===== src/rtl/packet_router.sv =====
// ---------------------------------------------------------------------------
// packet_router
//   Routes a stream of 13-bit flits to one of four output FIFOs. Routing is
//   decided on the head flit of each packet. Later flits follow the locked
//   port until the eop flit arrives. Head flits of type 2'b11 cause the whole
//   packet to be discarded.
//
//   Flit layout: {dest[12:11], type[10:9], payload[8:1], eop[0]}
//
//   Parameters
//     FIFO_DEPTH   entries per output FIFO (power of two, 2..16)
//
//   Ports
//     clk          single clock, rising edge
//     rst_n        asynchronous active-low reset
//     in_valid     input flit valid
//     in_packet    input flit
//     in_ready     input flit accepted when in_valid && in_ready (combinational)
//     out_valid    per-port FIFO non-empty
//     out_packet   per-port head flit, port p at [13p+12:13p]
//     out_ready    per-port pop request, honoured only when out_valid[p]
//     pkt_count    completed packets routed
//     drop_count   completed packets dropped
//
//   Build option
//     PKT_ROUTER_STATS_EN  when defined, pkt_count/drop_count are live
//                          wrapping counters; otherwise they are tied to 0
//                          and no counter state exists.
// ---------------------------------------------------------------------------

// Per-port first-word-fall-through FIFO. The head entry is presented directly
// from storage, so a flit written at edge N is visible right after edge N.
module pr_fifo #(
  parameter int DEPTH = 4,
  parameter int W     = 13
) (
  input  logic         clk,
  input  logic         rst_n,
  input  logic         i_push,
  input  logic [W-1:0] i_data,
  input  logic         i_pop,
  output logic         o_valid,
  output logic         o_full,
  output logic [W-1:0] o_data
);
  localparam int AW = (DEPTH > 1) ? $clog2(DEPTH) : 1;

  logic [W-1:0]  r_mem [DEPTH];
  logic [AW-1:0] r_wptr;
  logic [AW-1:0] r_rptr;
  logic [AW:0]   r_cnt;

  logic w_empty;
  logic w_do_push;
  logic w_do_pop;

  assign w_empty   = (r_cnt == '0);
  assign o_full    = (r_cnt == (AW+1)'(DEPTH));
  assign o_valid   = !w_empty;
  assign o_data    = r_mem[r_rptr];

  // A full FIFO refuses the push even if the head is popped this cycle.
  assign w_do_push = i_push && !o_full;
  // Pops against an empty FIFO are ignored.
  assign w_do_pop  = i_pop && !w_empty;

  // DEPTH is a power of two, so the pointers wrap by natural overflow.
  always_ff @(posedge clk or negedge rst_n) begin
    if (!rst_n) begin
      r_wptr <= '0;
      r_rptr <= '0;
      r_cnt  <= '0;
    end else begin
      if (w_do_push) r_wptr <= r_wptr + 1'b1;
      if (w_do_pop)  r_rptr <= r_rptr + 1'b1;
      if (w_do_push && !w_do_pop)      r_cnt <= r_cnt + 1'b1;
      else if (w_do_pop && !w_do_push) r_cnt <= r_cnt - 1'b1;
    end
  end

  // Storage needs no reset: contents are only observed while non-empty.
  always_ff @(posedge clk) begin
    if (w_do_push) r_mem[r_wptr] <= i_data;
  end
endmodule

module packet_router #(
  parameter int FIFO_DEPTH = 4
) (
  input  logic        clk,
  input  logic        rst_n,
  input  logic        in_valid,
  input  logic [12:0] in_packet,
  output logic        in_ready,
  output logic [3:0]  out_valid,
  output logic [51:0] out_packet,
  input  logic [3:0]  out_ready,
  output logic [7:0]  pkt_count,
  output logic [7:0]  drop_count
);
  localparam int NUM_PORTS = 4;
  localparam int FLIT_W    = 13;

  typedef enum logic [1:0] {
    S_IDLE  = 2'd0,   // awaiting a head flit
    S_ROUTE = 2'd1,   // mid-packet, output port locked
    S_DROP  = 2'd2    // mid-packet, discarding
  } state_t;

  state_t r_state;
  logic [1:0] r_lock;

  logic [1:0] w_dest;
  logic [1:0] w_type;
  logic       w_eop;
  logic       w_head_drop;
  logic       w_rdy;
  logic       w_acc;
  logic       w_route;
  logic [1:0] w_tgt;

  logic [NUM_PORTS-1:0]             w_push;
  logic [NUM_PORTS-1:0]             w_full;
  logic [NUM_PORTS-1:0][FLIT_W-1:0] w_head;

  assign w_dest = in_packet[12:11];
  assign w_type = in_packet[10:9];
  assign w_eop  = in_packet[0];

  // A type-3 head discards the whole packet, whatever its dest says.
  assign w_head_drop = (r_state == S_IDLE) && (w_type == 2'b11);

  always_comb begin
    w_rdy = 1'b0;
    case (r_state)
      S_IDLE:  w_rdy = !w_full[w_dest] || (w_type == 2'b11);
      S_ROUTE: w_rdy = !w_full[r_lock];
      S_DROP:  w_rdy = 1'b1;
      default: w_rdy = 1'b0;
    endcase
  end

  // Nothing is accepted while reset is held.
  assign in_ready = rst_n && w_rdy;
  assign w_acc    = in_valid && in_ready;

  // Accepted flits either go to a FIFO (routed) or vanish (dropped).
  assign w_route = w_acc && ((r_state == S_ROUTE) ||
                             ((r_state == S_IDLE) && !w_head_drop));
  // Mid-packet flits ignore their own dest field.
  assign w_tgt   = (r_state == S_ROUTE) ? r_lock : w_dest;

  always_comb begin
    w_push = '0;
    for (int p = 0; p < NUM_PORTS; p++)
      w_push[p] = w_route && (w_tgt == 2'(p));
  end

  // Flit-level FSM. Single-flit packets (eop on the head) never leave IDLE.
  always_ff @(posedge clk or negedge rst_n) begin
    if (!rst_n) begin
      r_state <= S_IDLE;
      r_lock  <= '0;
    end else if (w_acc) begin
      case (r_state)
        S_IDLE: begin
          if (!w_head_drop) r_lock <= w_dest;
          if (!w_eop)       r_state <= w_head_drop ? S_DROP : S_ROUTE;
        end
        S_ROUTE, S_DROP: begin
          if (w_eop) r_state <= S_IDLE;
        end
        default: r_state <= S_IDLE;
      endcase
    end
  end

  for (genvar p = 0; p < NUM_PORTS; p++) begin : g_port
    pr_fifo #(
      .DEPTH (FIFO_DEPTH),
      .W     (FLIT_W)
    ) u_fifo (
      .clk     (clk),
      .rst_n   (rst_n),
      .i_push  (w_push[p]),
      .i_data  (in_packet),
      .i_pop   (out_ready[p]),
      .o_valid (out_valid[p]),
      .o_full  (w_full[p]),
      .o_data  (w_head[p])
    );
  end

  assign out_packet = w_head;

`ifdef PKT_ROUTER_STATS_EN
  logic [7:0] r_pkt_cnt;
  logic [7:0] r_drop_cnt;

  // A packet is counted when its eop flit is accepted; a dropped packet is
  // any accepted flit that did not go to a FIFO.
  always_ff @(posedge clk or negedge rst_n) begin
    if (!rst_n) begin
      r_pkt_cnt  <= '0;
      r_drop_cnt <= '0;
    end else begin
      if (w_route && w_eop)           r_pkt_cnt  <= r_pkt_cnt + 8'd1;
      if (w_acc && !w_route && w_eop) r_drop_cnt <= r_drop_cnt + 8'd1;
    end
  end

  assign pkt_count  = r_pkt_cnt;
  assign drop_count = r_drop_cnt;
`else
  assign pkt_count  = 8'h00;
  assign drop_count = 8'h00;
`endif
endmodule


===== config.mk =====
export PLATFORM = ihp-sg13g2
export DESIGN_NAME = packet_router
export DESIGN_NICKNAME = d
export VERILOG_FILES = /design/src/rtl/packet_router.sv
export SDC_FILE = /design/constraint.sdc
export NUM_CORES = 1
export LEC_CHECK = 0
export BUFFER_PORTS_ARGS = -buffer_cell sg13g2_buf_2
export CAP_MARGIN = 10
export CORE_ASPECT_RATIO = 0.9
export CORE_UTILIZATION = 37
export CTS_CLUSTER_DIAMETER = 80
export DETAILED_ROUTE_END_ITERATION = 6
export GPL_TIMING_DRIVEN = 0
export HOLD_SLACK_MARGIN = 0.06
export PLACE_DENSITY = 0.63
export SLEW_MARGIN = 20
export SYNTH_ARGS = -nofsm -noshare
export SYNTH_HDL_FRONTEND = slang
export SYNTH_SLANG_ARGS = --single-unit

===== constraint.sdc =====
create_clock -name clk -period 4.3 [get_ports clk]
set_clock_uncertainty 0.1 [all_clocks]
set_input_delay 0.215 -clock clk [delete_from_list [all_inputs] [get_ports clk]]
set_output_delay 0.215 -clock clk [all_outputs]
set_load 0.02 [all_outputs]

===== ihp-sg13g2_excerpts/config.mk =====
# Some lines of ihp-sg13g2/config.mk
# A value set with ?= is a default, which the design's own settings replace.
export DONT_USE_CELLS += \
sg13g2_lgcp_1 \
sg13g2_sighold \
sg13g2_slgcp_1 \
sg13g2_dfrbp_2
export IO_PLACER_V ?= Metal2
export IO_PLACER_H ?= Metal3
export CORE_MARGIN ?= 17.5
export PLACE_DENSITY ?= 0.65
export MIN_ROUTING_LAYER    ?= Metal2
export MAX_ROUTING_LAYER    ?= Metal5

===== ihp-sg13g2_excerpts/tech.lef =====
# Some lines of ihp-sg13g2/lef/sg13g2_tech.lef
LAYER Metal2
  TYPE ROUTING ;
  DIRECTION VERTICAL ;
  PITCH 0.48 ;
  WIDTH 0.20 ;
END Metal2
LAYER Metal3
  TYPE ROUTING ;
  DIRECTION HORIZONTAL ;
  PITCH 0.42 ;
  WIDTH 0.20 ;
END Metal3
LAYER Metal4
  TYPE ROUTING ;
  DIRECTION VERTICAL ;
  PITCH 0.48 ;
  WIDTH 0.20 ;
END Metal4
LAYER Metal5
  TYPE ROUTING ;
  DIRECTION HORIZONTAL ;
  PITCH 0.42 ;
  WIDTH 0.20 ;
END Metal5
# Some lines of ihp-sg13g2/lef/sg13g2_stdcell.lef
SITE CoreSite
  CLASS CORE ;
  SIZE 0.48 BY 3.78 ;
END CoreSite

===== ihp-sg13g2_excerpts/setRC.tcl =====
# Some lines of ihp-sg13g2/setRC.tcl
# Resistance in kohm and capacitance in pF, per um of wire. Final timing uses extracted values instead.
set_layer_rc -layer Metal2 -resistance 2.53519E-03 -capacitance 1.69121E-04
set_layer_rc -layer Metal3 -resistance 1.54329E-03 -capacitance 1.82832E-04
set_layer_rc -layer Metal4 -resistance 6.31424E-04 -capacitance 1.66454E-04
set_layer_rc -layer Metal5 -resistance 6.84051E-04 -capacitance 8.57431E-05
set_wire_rc -signal -resistance 2.07259E-03 -capacitance 1.73072E-04
set_wire_rc -clock -resistance 2.48603E-03 -capacitance 1.44812E-04

===== ihp-sg13g2_excerpts/cells.lib =====
/* Excerpt of the cell library that the flow read, with its values unchanged. Cells: for some kinds
   of gate, the type with the most instances after synthesis of run 1. It also covers part of the
   worst setup path after synthesis of run 1. Some of that path's arcs have their delay table, in
   full. Where several tables fit an arc's edges, the slowest sets its delay; tables that set no
   delay on this path are left out. Everything else is left out. */
/* ihp-sg13g2/lib/sg13g2_stdcell_typ_1p20V_25C.lib */
library (sg13g2_stdcell_typ_1p20V_25C) {
  delay_model : table_lookup;
  capacitive_load_unit (1,pf);
  leakage_power_unit : "1pW";
  time_unit : "1ns";
  voltage_unit : "1V";
  input_threshold_pct_fall : 50;
  input_threshold_pct_rise : 50;
  nom_temperature : 25;
  nom_voltage : 1.2;
  output_threshold_pct_fall : 50;
  output_threshold_pct_rise : 50;
  slew_lower_threshold_pct_fall : 20;
  slew_lower_threshold_pct_rise : 20;
  slew_upper_threshold_pct_fall : 80;
  slew_upper_threshold_pct_rise : 80;
  operating_conditions (sg13g2_stdcell_typ_1p20V_25C) {
    process : 1;
    temperature : 25;
    voltage : 1.2;
  }
  lu_table_template (TIMING_DELAY_7x7ds1) {
    variable_1 : input_net_transition;
    variable_2 : total_output_net_capacitance;
  }
  cell (sg13g2_a21o_1) {
    area : 12.7008;
    pin (X) {
      direction : "output";
      function : "((A1*A2)+B1)";
      timing () {
        related_pin : "A2";
        timing_sense : positive_unate;
        timing_type : combinational;
        when : "!B1";
        cell_rise (TIMING_DELAY_7x7ds1) {
          index_1 ("0.0186, 0.0966, 0.174, 0.3294, 0.6408, 1.263, 2.5074");
          index_2 ("0.001, 0.0234, 0.039, 0.0648, 0.108, 0.18, 0.3");
          values ( \
            "0.0846909, 0.155278, 0.199183, 0.271057, 0.390935, 0.59023, 0.922085", \
            "0.117911, 0.188922, 0.232824, 0.304773, 0.424575, 0.62442, 0.95584", \
            "0.142171, 0.214277, 0.258252, 0.330322, 0.450171, 0.649512, 0.981379", \
            "0.17877, 0.252846, 0.296815, 0.3688, 0.488619, 0.687889, 1.01985", \
            "0.232075, 0.311295, 0.355585, 0.427341, 0.546953, 0.74658, 1.07855", \
            "0.304253, 0.394796, 0.439326, 0.510855, 0.629981, 0.829792, 1.16153", \
            "0.400099, 0.509819, 0.556676, 0.629451, 0.749362, 0.949057, 1.28164" \
          );
        }
      }
    }
    pin (A1) {
      direction : "input";
      capacitance : 0.00271758;
    }
    pin (A2) {
      direction : "input";
      capacitance : 0.00280734;
    }
    pin (B1) {
      direction : "input";
      capacitance : 0.00263163;
    }
  }
  cell (sg13g2_buf_1) {
    area : 7.2576;
    cell_leakage_power : 110.317;
    pin (X) {
      direction : "output";
      function : "A";
    }
    pin (A) {
      direction : "input";
      capacitance : 0.00226339;
    }
  }
  cell (sg13g2_buf_4) {
    area : 14.5152;
    pin (X) {
      direction : "output";
      function : "A";
      timing () {
        related_pin : "A";
        timing_sense : positive_unate;
        timing_type : combinational;
        cell_fall (TIMING_DELAY_7x7ds1) {
          index_1 ("0.0186, 0.0966, 0.174, 0.3294, 0.6408, 1.263, 2.5074");
          index_2 ("0.001, 0.0936, 0.156, 0.2592, 0.432, 0.72, 1.2");
          values ( \
            "0.0624446, 0.126646, 0.162059, 0.219971, 0.3164, 0.47678, 0.744084", \
            "0.0998451, 0.165055, 0.200625, 0.258456, 0.354944, 0.515315, 0.782426", \
            "0.124525, 0.191821, 0.227359, 0.285247, 0.381483, 0.541902, 0.809068", \
            "0.159644, 0.231784, 0.267445, 0.325087, 0.421314, 0.581694, 0.848629", \
            "0.206049, 0.287523, 0.324136, 0.381138, 0.476863, 0.636349, 0.903047", \
            "0.260422, 0.356317, 0.393672, 0.451581, 0.546171, 0.704788, 0.970741", \
            "0.316414, 0.433542, 0.476436, 0.536923, 0.632485, 0.792146, 1.05667" \
          );
        }
      }
    }
    pin (A) {
      direction : "input";
      capacitance : 0.00370215;
    }
  }
  cell (sg13g2_dfrbpq_1) {
    area : 48.9888;
    cell_leakage_power : 510.516;
    pin (Q) {
      direction : "output";
      function : "IQ";
    }
    pin (CLK) {
      direction : "input";
      capacitance : 0.00276968;
    }
    pin (D) {
      direction : "input";
      capacitance : 0.00141962;
    }
    pin (RESET_B) {
      direction : "input";
      capacitance : 0.00508666;
    }
    ff (IQ,IQN) {
      clear : "RESET_B'";
      clocked_on : "CLK";
      next_state : "D";
    }
  }
  cell (sg13g2_inv_1) {
    area : 5.4432;
    cell_leakage_power : 63.0032;
    pin (Y) {
      direction : "output";
      function : "!(A)";
    }
    pin (A) {
      direction : "input";
      capacitance : 0.00286745;
    }
  }
  cell (sg13g2_mux2_1) {
    area : 18.144;
    cell_leakage_power : 246.339;
    pin (X) {
      direction : "output";
      function : "(!S*A0)+(S*A1)";
    }
    pin (A0) {
      direction : "input";
      capacitance : 0.00278055;
    }
    pin (A1) {
      direction : "input";
      capacitance : 0.00288461;
    }
    pin (S) {
      direction : "input";
      capacitance : 0.00505031;
    }
  }
  cell (sg13g2_nor4_2) {
    area : 21.7728;
    pin (Y) {
      direction : "output";
      function : "!(A+B+C+D)";
      timing () {
        related_pin : "C";
        timing_sense : negative_unate;
        timing_type : combinational;
        cell_rise (TIMING_DELAY_7x7ds1) {
          index_1 ("0.0186, 0.0966, 0.174, 0.3294, 0.6408, 1.263, 2.5074");
          index_2 ("0.001, 0.0468, 0.078, 0.1296, 0.216, 0.36, 0.6");
          values ( \
            "0.0914896, 0.366506, 0.550948, 0.855455, 1.36546, 2.2153, 3.6316", \
            "0.115165, 0.392629, 0.577629, 0.883228, 1.39341, 2.24354, 3.6603", \
            "0.13108, 0.416917, 0.602156, 0.908036, 1.41844, 2.26848, 3.6865", \
            "0.153907, 0.466131, 0.653109, 0.959166, 1.47017, 2.32141, 3.73868", \
            "0.184139, 0.555214, 0.753106, 1.06475, 1.57717, 2.42881, 3.84633", \
            "0.230443, 0.693614, 0.92144, 1.25852, 1.78741, 2.64101, 4.05772", \
            "0.308915, 0.898428, 1.17894, 1.57503, 2.16212, 3.05847, 4.48963" \
          );
        }
      }
    }
    pin (A) {
      direction : "input";
      capacitance : 0.00575888;
    }
    pin (B) {
      direction : "input";
      capacitance : 0.00571716;
    }
    pin (C) {
      direction : "input";
      capacitance : 0.00567206;
    }
    pin (D) {
      direction : "input";
      capacitance : 0.00553397;
    }
  }
  cell (sg13g2_xnor2_1) {
    area : 14.5152;
    cell_leakage_power : 194.767;
    pin (Y) {
      direction : "output";
      function : "!(A^B)";
    }
    pin (A) {
      direction : "input";
      capacitance : 0.00562179;
    }
    pin (B) {
      direction : "input";
      capacitance : 0.00508831;
    }
  }
}

# The excerpt's cells in the synthesized netlist of run 1

Instances and area:

| cell             | count | area of all instances (sq um) |
|---|---|---|
| dfrbpq_1         | 240   | 11757.3 |
| mux2_1           | 211   | 3828.4 |
| buf_1            | 65    | 471.7 |
| inv_1            | 21    | 114.3 |
| xnor2_1          | 20    | 290.3 |
| nor4_2           | 13    | 283.0 |
| buf_4            | 7     | 101.6 |
| a21o_1           | 4     | 50.8 |
| other types (30) | 214   | 3871.7 |
| all cells        | 795   | 20769.2 |

# Slew, load and delay along the worst setup path after synthesis of run 1

OpenSTA, ideal clock, no wires.

Path type: input port to flip-flop
Arrival at the input port: 0.2150 ns

Arc by arc:

| cell     | arc     | edges        | slew at the input (ns) | output load (pF) | cell delay (ns) |
|---|---|---|---|---|---|
| buf_4    | A to X  | fall to fall | 0.0000                 | 0.0165           | 0.0642 |
| and2_1   | B to X  | fall to fall | 0.0271                 | 0.0030           | 0.0705 |
| a22oi_1  | A2 to Y | fall to rise | 0.0218                 | 0.0028           | 0.0734 |
| a21o_1   | A2 to X | rise to rise | 0.0651                 | 0.0029           | 0.1106 |
| a221oi_1 | C1 to Y | rise to fall | 0.0287                 | 0.0036           | 0.0346 |
| buf_4    | A to X  | fall to fall | 0.0804                 | 0.0410           | 0.1202 |
| buf_8    | A to X  | fall to fall | 0.0470                 | 0.0564           | 0.0962 |
| nor4_2   | C to Y  | fall to rise | 0.0372                 | 0.0240           | 0.2355 |
| buf_8    | A to X  | rise to rise | 0.2626                 | 0.0510           | 0.1596 |
| mux2_1   | S to X  | rise to fall | 0.0484                 | 0.0014           | 0.1526 |

Arrival: 1.3326 ns
Data required time: 4.0777 ns
Path slack: 2.7451 ns

==> out/results.ini, run 1 <==
[floorplan]
die_w_um=285
core-area_um2=55600
initial_core_util=0.374
pin_count=93
die-height_um=260
num_rows=59
fp.dieArea_um2=74000
taps=0

[critical_path]
timing.rr.end=g_port[2].u_fifo.r_mem[2][12]
r2r_setup_slack_ns=1.88
critPathKind=primary input to flip-flop
required_ns=4.37
crit_start=in_packet[9]
slowest_delay_ns=0.43
critPathMaxFanout=8
crit_path_end_kind=flip-flop
crit_slowest_cell=nor4_2
r2r_cells=12
start_kind=primary input
path_cells=dlygate4sd3_1, buf_8, buf_1, a21oi_2, nor2_1, a21o_1, a221oi_1, buf_4, buf_8, buf_1, nor4_2, buf_8, buf_1, mux2_1
reg2reg_from=g_port[3].u_fifo.r_cnt[1]
cp-endpoint=g_port[2].u_fifo.r_mem[2][12]
arrival_ns=2.87

[power_and_ir_drop]
power_mw=8.73
pwr_density_cell_nw_per_um2=348
vdd_ir_drop_max_mv=7.32
cellLeakagePower_nw=2080

[job]
max_cap_violations=0

[final_layout]
seq_area_um2=11800
nets=1198
syn_to_final_growth_pct=20.8
multi_input_area_um2=7710
n_antenna_cell=0
final_layout_size_suffix_gt1_frac=0.133
fillerInstances=3104
instances_no_fill=1178

[timing]
slew_viol_final=0
relSlewSlack=0.809
grt_setup_unrepaired=false
setup_viol=0
setup_tns_ns=0
worstMarginPinSlew_ns=0.478
finalCritPeriodShare=0.651
fin_crit_ns=2.80
final_hold_viol_count=0
drv_fanout=0
fmax_ghz=0.357

[worst_hold_path]
hp-class=primary input to flip-flop

[grt]
antenna_found_initial=0
grt_max_degree=9
globalRouteOverflowTotal=0
grt_pass1_vias=7558
grt_pass1_wl_um=59000
grt_usage=0.0708

[synthesis]
synth_largest_area_cell=dfrbpq_1
yosysWarnings=1
synth_top_area_share=0.566
ys_ff_latch=240
synth.distinct_cells=38
synth-seq-area-share=0.566
synth.top_cells.by_area=dfrbpq_1, mux2_1, mux4_1, buf_8, buf_1
synth_cells=795
synth.avg_cell_area_um2=26.1
syn-cell-area_um2=20800

[clock_network]
clk_pin_slew_ns=0.03
htree_levels=3
cts_resized=0
cts_buffer_depth=3
clock-sinks=240
numCtsBuffers=39
cts_root_buf=buf_8
cts_setup_buffers=0
cts_tree=built
cts_hold_buf=5
clk_latency_ns=0.30

[detailed_routing]
routed_via_density=5.71
vias=6728
drt-total-wl_um=39900
drtAntennaViolNets=0
drtIter0Drc=272
post_drt_wl_per_cell_um=33.8
remaining_drc_errors=0
dr.pass1.iters=4

[placement]
io_buffers=63
detailedPlacementHpwl_um=31400
placed_cells=1131
gp_congestion=0.463

[status]
status=completed

## per-stage QoR
stage          cell area (µm²)  hold WS, ns   util  setup WS, ns
2_1_floorplan            22400        0.179      -          2.75
3_5_place_dp             23300        0.198  0.420          1.49
5_1_grt                  25100       0.0839  0.451          1.31
4_1_cts                  25100       0.0632  0.451          1.48
3_3_place_gp             23000        0.193  0.413          2.23
6_report                 25100       0.0985  0.451          1.50
## where the power goes
part	switching, mW	internal [mW]
clock	0.666	1.23
sequential	0.297	4.19
combinational	1.03	1.31
## layout make-up
class,count,area share
Buffer,100,0.0466
Inverter,21,0.00456
Multi-Input combinational cell,432,0.308
Timing Repair Buffer,120,0.0414
Clock buffer,41,0.0663
Tie cell,224,0.0648
Sequential cell,240,0.469
## synthesized netlist by cell type (all sizes together)
master  count
and4        3
o21ai      11
xnor2      20
mux4       52
or2        10
a21o        4
mux2      211
nand2b      6
a221oi      7
nand4       3
a22oi       5
and3        3
or4         3
or3         2
nand3b      1
nand2      14
nor3       10
nor2       15
nor2b       7
xor2        1
nor4       15
inv        21
a21oi       4
tiehi       1
dfrbpq    240
buf       100
nand3      10
tielo       1
and2       15
## worst min path at each step
stage	end	startpoint	slack, ns	cells past startpoint
2_1_floorplan	g_port[3].u_fifo.r_wptr[0]	g_port[3].u_fifo.r_wptr[0]	0.18	1
3_3_place_gp	g_port[3].u_fifo.r_wptr[0]	g_port[3].u_fifo.r_wptr[0]	0.19	1
3_5_place_dp	g_port[3].u_fifo.r_wptr[0]	g_port[3].u_fifo.r_wptr[0]	0.20	1
4_1_cts	g_port[1].u_fifo.r_mem[3][0]	in_packet[0]	0.06	2
5_1_grt	g_port[0].u_fifo.r_rptr[1]	out_ready[0]	0.08	3
6_report	g_port[0].u_fifo.r_rptr[1]	out_ready[0]	0.1	3
## state kept, by name (all words and copies together) (netlist names)
signal / cells
g_port.u_fifo.r_cnt: 12
g_port.u_fifo.r_mem: 208
g_port.u_fifo.r_rptr: 8
g_port.u_fifo.r_wptr: 8
r_lock: 2
r_state: 2
## cells in the final DEF (no fill, tap or decap)
cell type        n
nand2_2          2
and4_1           3
and3_1           3
mux4_1          52
or4_1            3
tiehi          208
buf_8           30
nand2b_1         6
dlygate4sd3_1    6
buf_1          116
a21oi_2          1
dfrbpq_1       240
buf_16          33
a21oi_1          3
buf_4            7
a22oi_1          5
and2_1          15
o21ai_1         11
xor2_1           1
nand4_1          3
or2_1           10
tielo           16
a21o_1           4
nand3_1         10
nor4_1           2
buf_2           69
nor2_2           1
xnor2_1         20
mux2_1         211
a221oi_1         7
nor2b_1          6
inv_1           21
or3_1            2
nand3b_1         1
nor2b_2          1
nand2_1         12
nor2_1          14
nor4_2          13
nor3_1          10
## cell families (layout without fill, tap and decap cells)
logic type | after synthesis | in the layout | synth area share
compound gates | 31 | 31 | 0.0168
xor+xnor | 21 | 21 | 0.0147
buf+inv | 121 | 282 | 0.0618
flops | 240 | 240 | 0.566
mux | 263 | 263 | 0.280
other cells | 2 | 224 | 0.000699
simple gates | 117 | 117 | 0.0603
## metal layers
metal   part of all wire  vias to the layer above  track usage  wire length [µm]
Metal5          0.000025                        -            0                 1
Metal4            0.0072                        2            0               289
Metal3              0.50                       44        0.131             20000
Metal2              0.49                     3045        0.153             19600
Metal1                 -                     3637            -                 -
## critical path: cells and delay by family
family	cells	cell delay (ns)
buffers and inverters	8	1.58
and+or+nand+nor	2	0.51
muxes	1	0.23
AOI/OAI and AO/OA	3	0.32
Note: power is estimated with default switching activity, not from simulation.
==> run 2, diff against run 1 <==
--- a/config.mk
+++ b/config.mk
@@ -5,6 +5,7 @@
 export SDC_FILE = /design/constraint.sdc
 export NUM_CORES = 1
 export LEC_CHECK = 0
+export ABC_AREA = 1
 export BUFFER_PORTS_ARGS = -buffer_cell sg13g2_buf_2
 export CAP_MARGIN = 10
 export CORE_ASPECT_RATIO = 0.9
@@ -13,7 +14,7 @@
 export DETAILED_ROUTE_END_ITERATION = 6
 export GPL_TIMING_DRIVEN = 0
 export HOLD_SLACK_MARGIN = 0.06
-export PLACE_DENSITY = 0.63
+export PLACE_DENSITY = 0.65
 export SLEW_MARGIN = 20
 export SYNTH_ARGS = -nofsm -noshare
 export SYNTH_HDL_FRONTEND = slang
==> constraint.sdc (replaced) <==
create_clock -name clk -period 2.4 [get_ports clk]
set_clock_uncertainty 0.1 [all_clocks]
set_input_delay 0.12 -clock clk [delete_from_list [all_inputs] [get_ports clk]]
set_output_delay 0.12 -clock clk [all_outputs]
set_load 0.02 [all_outputs]
==> out/results.ini, run 2 <==
[detailed_routing]
wl_metal4_um=867  ; +200%
vias=9398  ; +40%
drt-total-wl_um=44500  ; +12%
metal3_length_um=21200  ; +5.6%
remaining_drc_errors=0  ; unchanged
routed_via_density=5.51  ; -3.5%
dr.pass1.iters=4  ; unchanged
post_drt_wl_per_cell_um=26.1  ; -23%
drtIter0Drc=427  ; +57%
dr.max_layer_used=Metal4
drt-metal2-wl_um=22500  ; +15%
drtAntennaViolNets=0  ; unchanged

[timing]
grt_setup_unrepaired=false
relSlewSlack=0.868  ; +0.0589
worstMarginPinSlew_ns=0.330  ; -0.148 ns
slew_viol_final=0  ; unchanged
setup_ws_ns=0.210  ; -1.29 ns
finalCritPeriodShare=0.912
fmax_ghz=0.457
hold_ws_ns=0.0666  ; -0.0319 ns
drv_fanout=0  ; unchanged
final_hold_viol_count=0  ; unchanged
fin_crit_ns=2.19
setup_viol=0  ; unchanged
setup_tns_ns=0  ; unchanged

[synthesis]
synth_top_area_share=0.570  ; +0.00403
synth_cells=1249  ; +57%
syn-cell-area_um2=20600  ; -0.70%
synth.top_cells.by_count=nand2_1, dfrbpq_1, o21ai_1
synth_largest_area_cell=dfrbpq_1
synth-seq-area-share=0.570  ; +0.00403
synth.avg_cell_area_um2=16.5  ; -37%
ys_ff_latch=240  ; unchanged
yosysWarnings=1  ; unchanged
synth.distinct_cells=27  ; -29%
synth-main-ff-cell=dfrbpq_1
synth.most_common_cell=nand2_1
synth.top_cells.by_area=dfrbpq_1, nand2_1, o21ai_1, a21oi_1, a22oi_1

[critical_path]
arrival_ns=2.25  ; -0.62 ns
slowest_delay_ns=0.27  ; -0.16 ns
crit_top_cell=buf_1
path_cells=inv_8, nor2_2, nand2_2, nor2_2, a22oi_1, nand2_2, nand4_1, buf_2, nor3_2, buf_1, nand3_1, buf_4, buf_1, buf_4, buf_1, o21ai_1
cp_num_buf_inv=7  ; -1
critPathKind=flip-flop to flip-flop
critPathMaxFanout=8  ; unchanged
crit_slowest_cell=dfrbpq_1
required_ns=2.46  ; -1.91 ns
crit_family=buffers and inverters
start_kind=flip-flop
crit_path_end_kind=flip-flop

[floorplan]
taps=0  ; unchanged
fp.dieArea_um2=73500  ; -0.61%
pin_count=93  ; unchanged
die_w_um=284  ; -0.31%
core-area_um2=54400  ; -2.1%
initial_core_util=0.379  ; +0.00525
die-height_um=259  ; -0.30%
num_rows=58  ; -1.7%

[placement]
place_area_um2=23600  ; +1.1%
detailedPlacementHpwl_um=34900  ; +11%
place_ws_ns=-0.309  ; -1.80 ns
gp_congestion=0.483  ; +4.3%
io_buffers=76  ; +21%

[final_layout]
layout_common_cells=nand2_1, dfrbpq_1, o21ai_1, tiehi, buf_1
seq_area_um2=11800  ; unchanged
final_common_cell=nand2_1
n_antenna_cell=0  ; unchanged
fillerInstances=3222  ; +3.8%
nets=1722  ; +44%
largest-register=g_port.u_fifo.r_mem
largest_register_ffs=208  ; unchanged
multi_input_area_um2=7230  ; -6.3%
syn_to_final_growth_pct=24.1
reg_top3=g_port.u_fifo.r_mem (208), g_port.u_fifo.r_cnt (12)
final_layout_size_suffix_gt1_frac=0.119  ; -0.0142
fin_area_um2=25600  ; +2.0%

[power_and_ir_drop]
vdd_ir_drop_max_mv=20.2  ; +180%
power_mw=15.0  ; +72%
pwr_density_cell_nw_per_um2=588  ; +69%
cellLeakagePower_nw=1930  ; -7.3%

[clock_network]
cts_root_buf=buf_8
clk_latency_ns=0.29  ; about the same
htree_levels=3  ; unchanged
clk_pin_slew_ns=0.03  ; about the same
cts_buffer_depth=3  ; unchanged
clock-sinks=240  ; unchanged
cts_tree=built
numCtsBuffers=40  ; +2.6%

[grt]
grt_pass1_vias=9757  ; +29%
grt_max_degree=9  ; unchanged
antenna_found_initial=0  ; unchanged
globalRouteOverflowTotal=0  ; unchanged
grt_pass1_wl_um=67600  ; +15%
grt_usage=0.0794  ; +0.00863

[status]
status=completed

[job]
max_cap_violations=0  ; unchanged

[worst_hold_path]
hp-class=primary input to flip-flop

-- run 2: changes by cell type in the layout (fill, tap and decap cells not counted), sizes merged, moves of 52 or more --
| cell | change |
|---|---|
| nand2 | +349 |
| mux2 | -211 |
| o21ai | +204 |
| a21oi | +106 |
| buf | +78 |
| mux4 | -52 |
-- run 2: metrics by stage --
stage               utilization  instances
finish                    0.470       1705
global route              0.470       1705
CTS                       0.469       1695
detailed placement        0.433       1636
global placement          0.421       1547
floorplan                     -       1471
-- run 2: metal layers --
layer,vias to the layer above,GRT usage
Metal1,5043,-
Metal2,4215,0.184
Metal3,140,0.138
Metal4,0,0.000953
Metal5,-,0
-- run 2: timing repair --
item	4_1_cts	5_1_grt
hold buffers	14	0
resized for setup	1	3
pin swaps	0	3
endpoints found under the hold margin	55	0
endpoints found under the setup margin	1	39
setup buffers	0	10
-- run 2: final timing paths --
kind,cells after the start,start,end,slack (ns)
max in group asynchronous,4,rst_n,g_port[3].u_fifo.r_cnt[0],1.56
worst max-delay path,16,r_state[0],g_port[0].u_fifo.r_mem[1][11],0.21
min in group asynchronous,2,rst_n,g_port[3].u_fifo.r_wptr[1],0.14
worst min-delay path,3,in_packet[8],g_port[1].u_fifo.r_mem[3][8],0.07
worst min register to register,2,g_port[0].u_fifo.r_mem[3][9],g_port[0].u_fifo.r_mem[3][9],0.19
worst max register to register,16,r_state[0],g_port[0].u_fifo.r_mem[1][11],0.21
-- run 2: worst reg2reg max path: cells and delay by family (launching register included) --
family,cells,stage delay [ns]
AO/OA/AOI/OAI,2,0.22
buffers and inverters,7,0.87
flip-flops,1,0.27
AND/OR/NAND/NOR,7,0.61
-- run 2: cell families after synthesis --
family                    Yosys count  share of synthesized area
AOI/OAI and AO/OA                 378                      0.171
xor gates and xnor gates           22                     0.0155
buffers and inverters             170                     0.0791
DFF                               240                      0.570
other                               2                   0.000704
and+or+nand+nor                   437                      0.164
-- run 2: layout make-up --
cell class,count,area share
clock buffer,42,0.0659
clock inverter,3,0.000780
buffer,116,0.0516
tie,224,0.0635
multi-input combinational,837,0.283
timing repair buffer,189,0.0640
sequential,240,0.459
inverter,54,0.0121
-- run 2: where the power goes --
group	total, mW	switching (mW)	internal, mW
clock	3.45	1.20	2.24
sequential	7.96	0.499	7.46
combinational	3.64	2.34	1.29
total	15.0	4.04	11.0
==> run 3, diff against run 2 <==
--- a/config.mk
+++ b/config.mk
@@ -9,12 +9,12 @@
 export BUFFER_PORTS_ARGS = -buffer_cell sg13g2_buf_2
 export CAP_MARGIN = 10
 export CORE_ASPECT_RATIO = 0.9
-export CORE_UTILIZATION = 37
+export CORE_UTILIZATION = 54
 export CTS_CLUSTER_DIAMETER = 80
 export DETAILED_ROUTE_END_ITERATION = 6
 export GPL_TIMING_DRIVEN = 0
 export HOLD_SLACK_MARGIN = 0.06
-export PLACE_DENSITY = 0.65
+export PLACE_DENSITY = 0.87
 export SLEW_MARGIN = 20
 export SYNTH_ARGS = -nofsm -noshare
 export SYNTH_HDL_FRONTEND = slang
==> out/results.ini, run 3 (synthesis results as in run 2) <==
[status]
status=completed

[grt]
antenna_found_initial=0  ; unchanged
grt_usage=0.111  ; +0.0313
grt_pass1_vias=10000  ; +2.6%
grt_pass1_wl_um=69100  ; +2.2%
globalRouteOverflowTotal=0  ; unchanged
grt_max_degree=9  ; unchanged

[timing]
fmax_ghz=0.445  ; -2.5%
worstMarginPinSlew_ns=0.325  ; -0.00524 ns
setup_tns_ns=0  ; unchanged
drv_fanout=0  ; unchanged
fin_crit_ns=2.25  ; +0.0557 ns
slew_viol_final=0  ; unchanged
grt_setup_unrepaired=false
final_hold_viol_count=0  ; unchanged
setup_viol=0  ; unchanged
finalCritPeriodShare=0.936  ; +0.0232
relSlewSlack=0.870  ; +0.00209

[detailed_routing]
drt-metal2-wl_um=22900  ; +1.9%
metal3_length_um=19000  ; -10%
drt-total-wl_um=44600  ; +0.17%
post_drt_wl_per_cell_um=26.3  ; +0.58%
dr.pass1.iters=5  ; +1
drtIter0Drc=747  ; +75%
drtAntennaViolNets=0  ; unchanged
remaining_drc_errors=0  ; unchanged
routed_via_density=5.88  ; +6.6%
wl_metal4_um=2640  ; +200%
vias=9981  ; +6.2%

[final_layout]
nets=1717  ; -0.29%
final_layout_size_suffix_gt1_frac=0.117  ; -0.00186
syn_to_final_growth_pct=24.1  ; about the same
largest-register=g_port.u_fifo.r_mem
reg_top3=g_port.u_fifo.r_mem (208), g_port.u_fifo.r_cnt (12)
layout_common_cells=nand2_1, dfrbpq_1, o21ai_1, tiehi, buf_1
n_antenna_cell=0  ; unchanged
largest_register_ffs=208  ; unchanged
final_common_cell=nand2_1

[critical_path]
critPathMaxFanout=8  ; unchanged
start_kind=primary input
required_ns=2.45  ; about the same
arrival_ns=2.29  ; +0.04 ns
crit_path_end_kind=flip-flop
critPathKind=primary input to flip-flop

[clock_network]
numCtsBuffers=40  ; unchanged
cts_tree=built
clock-sinks=240  ; unchanged
cts_resized=0  ; -1
cts_buffer_depth=3  ; unchanged
cts_root_buf=buf_8
clk_latency_ns=0.29  ; about the same
htree_levels=3  ; unchanged
clk_pin_slew_ns=0.02  ; about the same

[placement]
gp_congestion=0.508  ; +5.3%
io_buffers=76  ; unchanged
detailedPlacementHpwl_um=33900  ; -2.7%

[power_and_ir_drop]
vdd_ir_drop_max_mv=8.36  ; -59%
cellLeakagePower_nw=909  ; -53%
pwr_density_cell_nw_per_um2=590  ; +0.43%
power_mw=15.1  ; +0.41%

[floorplan]
pin_count=93  ; unchanged
num_rows=48  ; -17%
die_w_um=241  ; -15%
initial_core_util=0.553  ; +0.174
core-area_um2=37300  ; -31%
die-height_um=220  ; -15%
fp.dieArea_um2=53100  ; -28%
taps=0  ; unchanged

[job]
max_cap_violations=0  ; unchanged

[worst_hold_path]
hp-class=primary input to flip-flop

run 3: layer usage:
metal   GRT usage  up-vias  part of all wire
Metal2      0.281     4518              0.51
Metal5          0        -           0.00045
Metal3      0.170      437              0.43
Metal4    0.00498        4             0.059
Metal1          -     5022                 -
run 3: where the power goes:
group / total, mW / internal [mW] / switching, mW
Sequential: 8.00 / 7.46 / 0.537
Combinational: 3.66 / 1.29 / 2.37
Clock: 3.45 / 2.27 / 1.18
run 3: per-stage QoR:
step / util / worst slack [ns] / cell area [µm²] / cells / hold slack, ns
detailed placement: 0.633 / -0.00132 / 23600 / 1637 / 0.181
finish: 0.686 / 0.155 / 25600 / 1698 / 0.0748
global route: 0.686 / 0.0483 / 25600 / 1698 / 0.0738
global placement: 0.615 / 0.547 / 22900 / 1547 / 0.175
CTS: 0.686 / 0.0905 / 25600 / 1696 / 0.0717
floorplan: - / 0.813 / 22200 / 1471 / 0.117
run 3: path summary, 6_finish.rpt:
| check | start | to | slack, ns | cells past startpoint |
|---|---|---|---|---|
| worst min-delay path | out_ready[1] | g_port[1].u_fifo.r_rptr[0] | 0.07 | 3 |
| min in group asynchronous | rst_n | g_port[1].u_fifo.r_rptr[1] | 0.34 | 2 |
| worst max-delay path | rst_n | g_port[0].u_fifo.r_mem[2][11] | 0.15 | 13 |
| max in group asynchronous | rst_n | r_state[0] | 1.42 | 4 |
| worst max register to register | r_state[0] | g_port[0].u_fifo.r_mem[2][11] | 0.17 | 15 |
| worst min register to register | g_port[1].u_fifo.r_mem[2][7] | g_port[1].u_fifo.r_mem[2][7] | 0.19 | 2 |
run 3: final cells by class:
type	count	area, µm²
clock buffers	42	1710
tie cells	224	1630
plain buffers	116	1320
fillers	1662	11700
multi-input cells	837	7220
inverters	54	310
clock inverters	1	7.26
flip-flops and latches	240	11800
repair buffers	184	1630
run 3: timing repair:
item                       in CTS  in global routing
setup endpoints to repair       0                 10
setup buffers                   0                  2
hold endpoints to repair       67                  0
hold buffers                   16                  0
run 3: critical path, stage by stage:
cell           delay [ns]
dlygate4sd3_1        0.35
buf_2                0.13
buf_1                0.13
buf_1                0.23
nand4_1              0.14
buf_2                0.13
nor3_2               0.22
nand3_1              0.14
buf_4                0.11
buf_1                0.16
buf_4                0.13
buf_1                0.16
o21ai_1              0.14
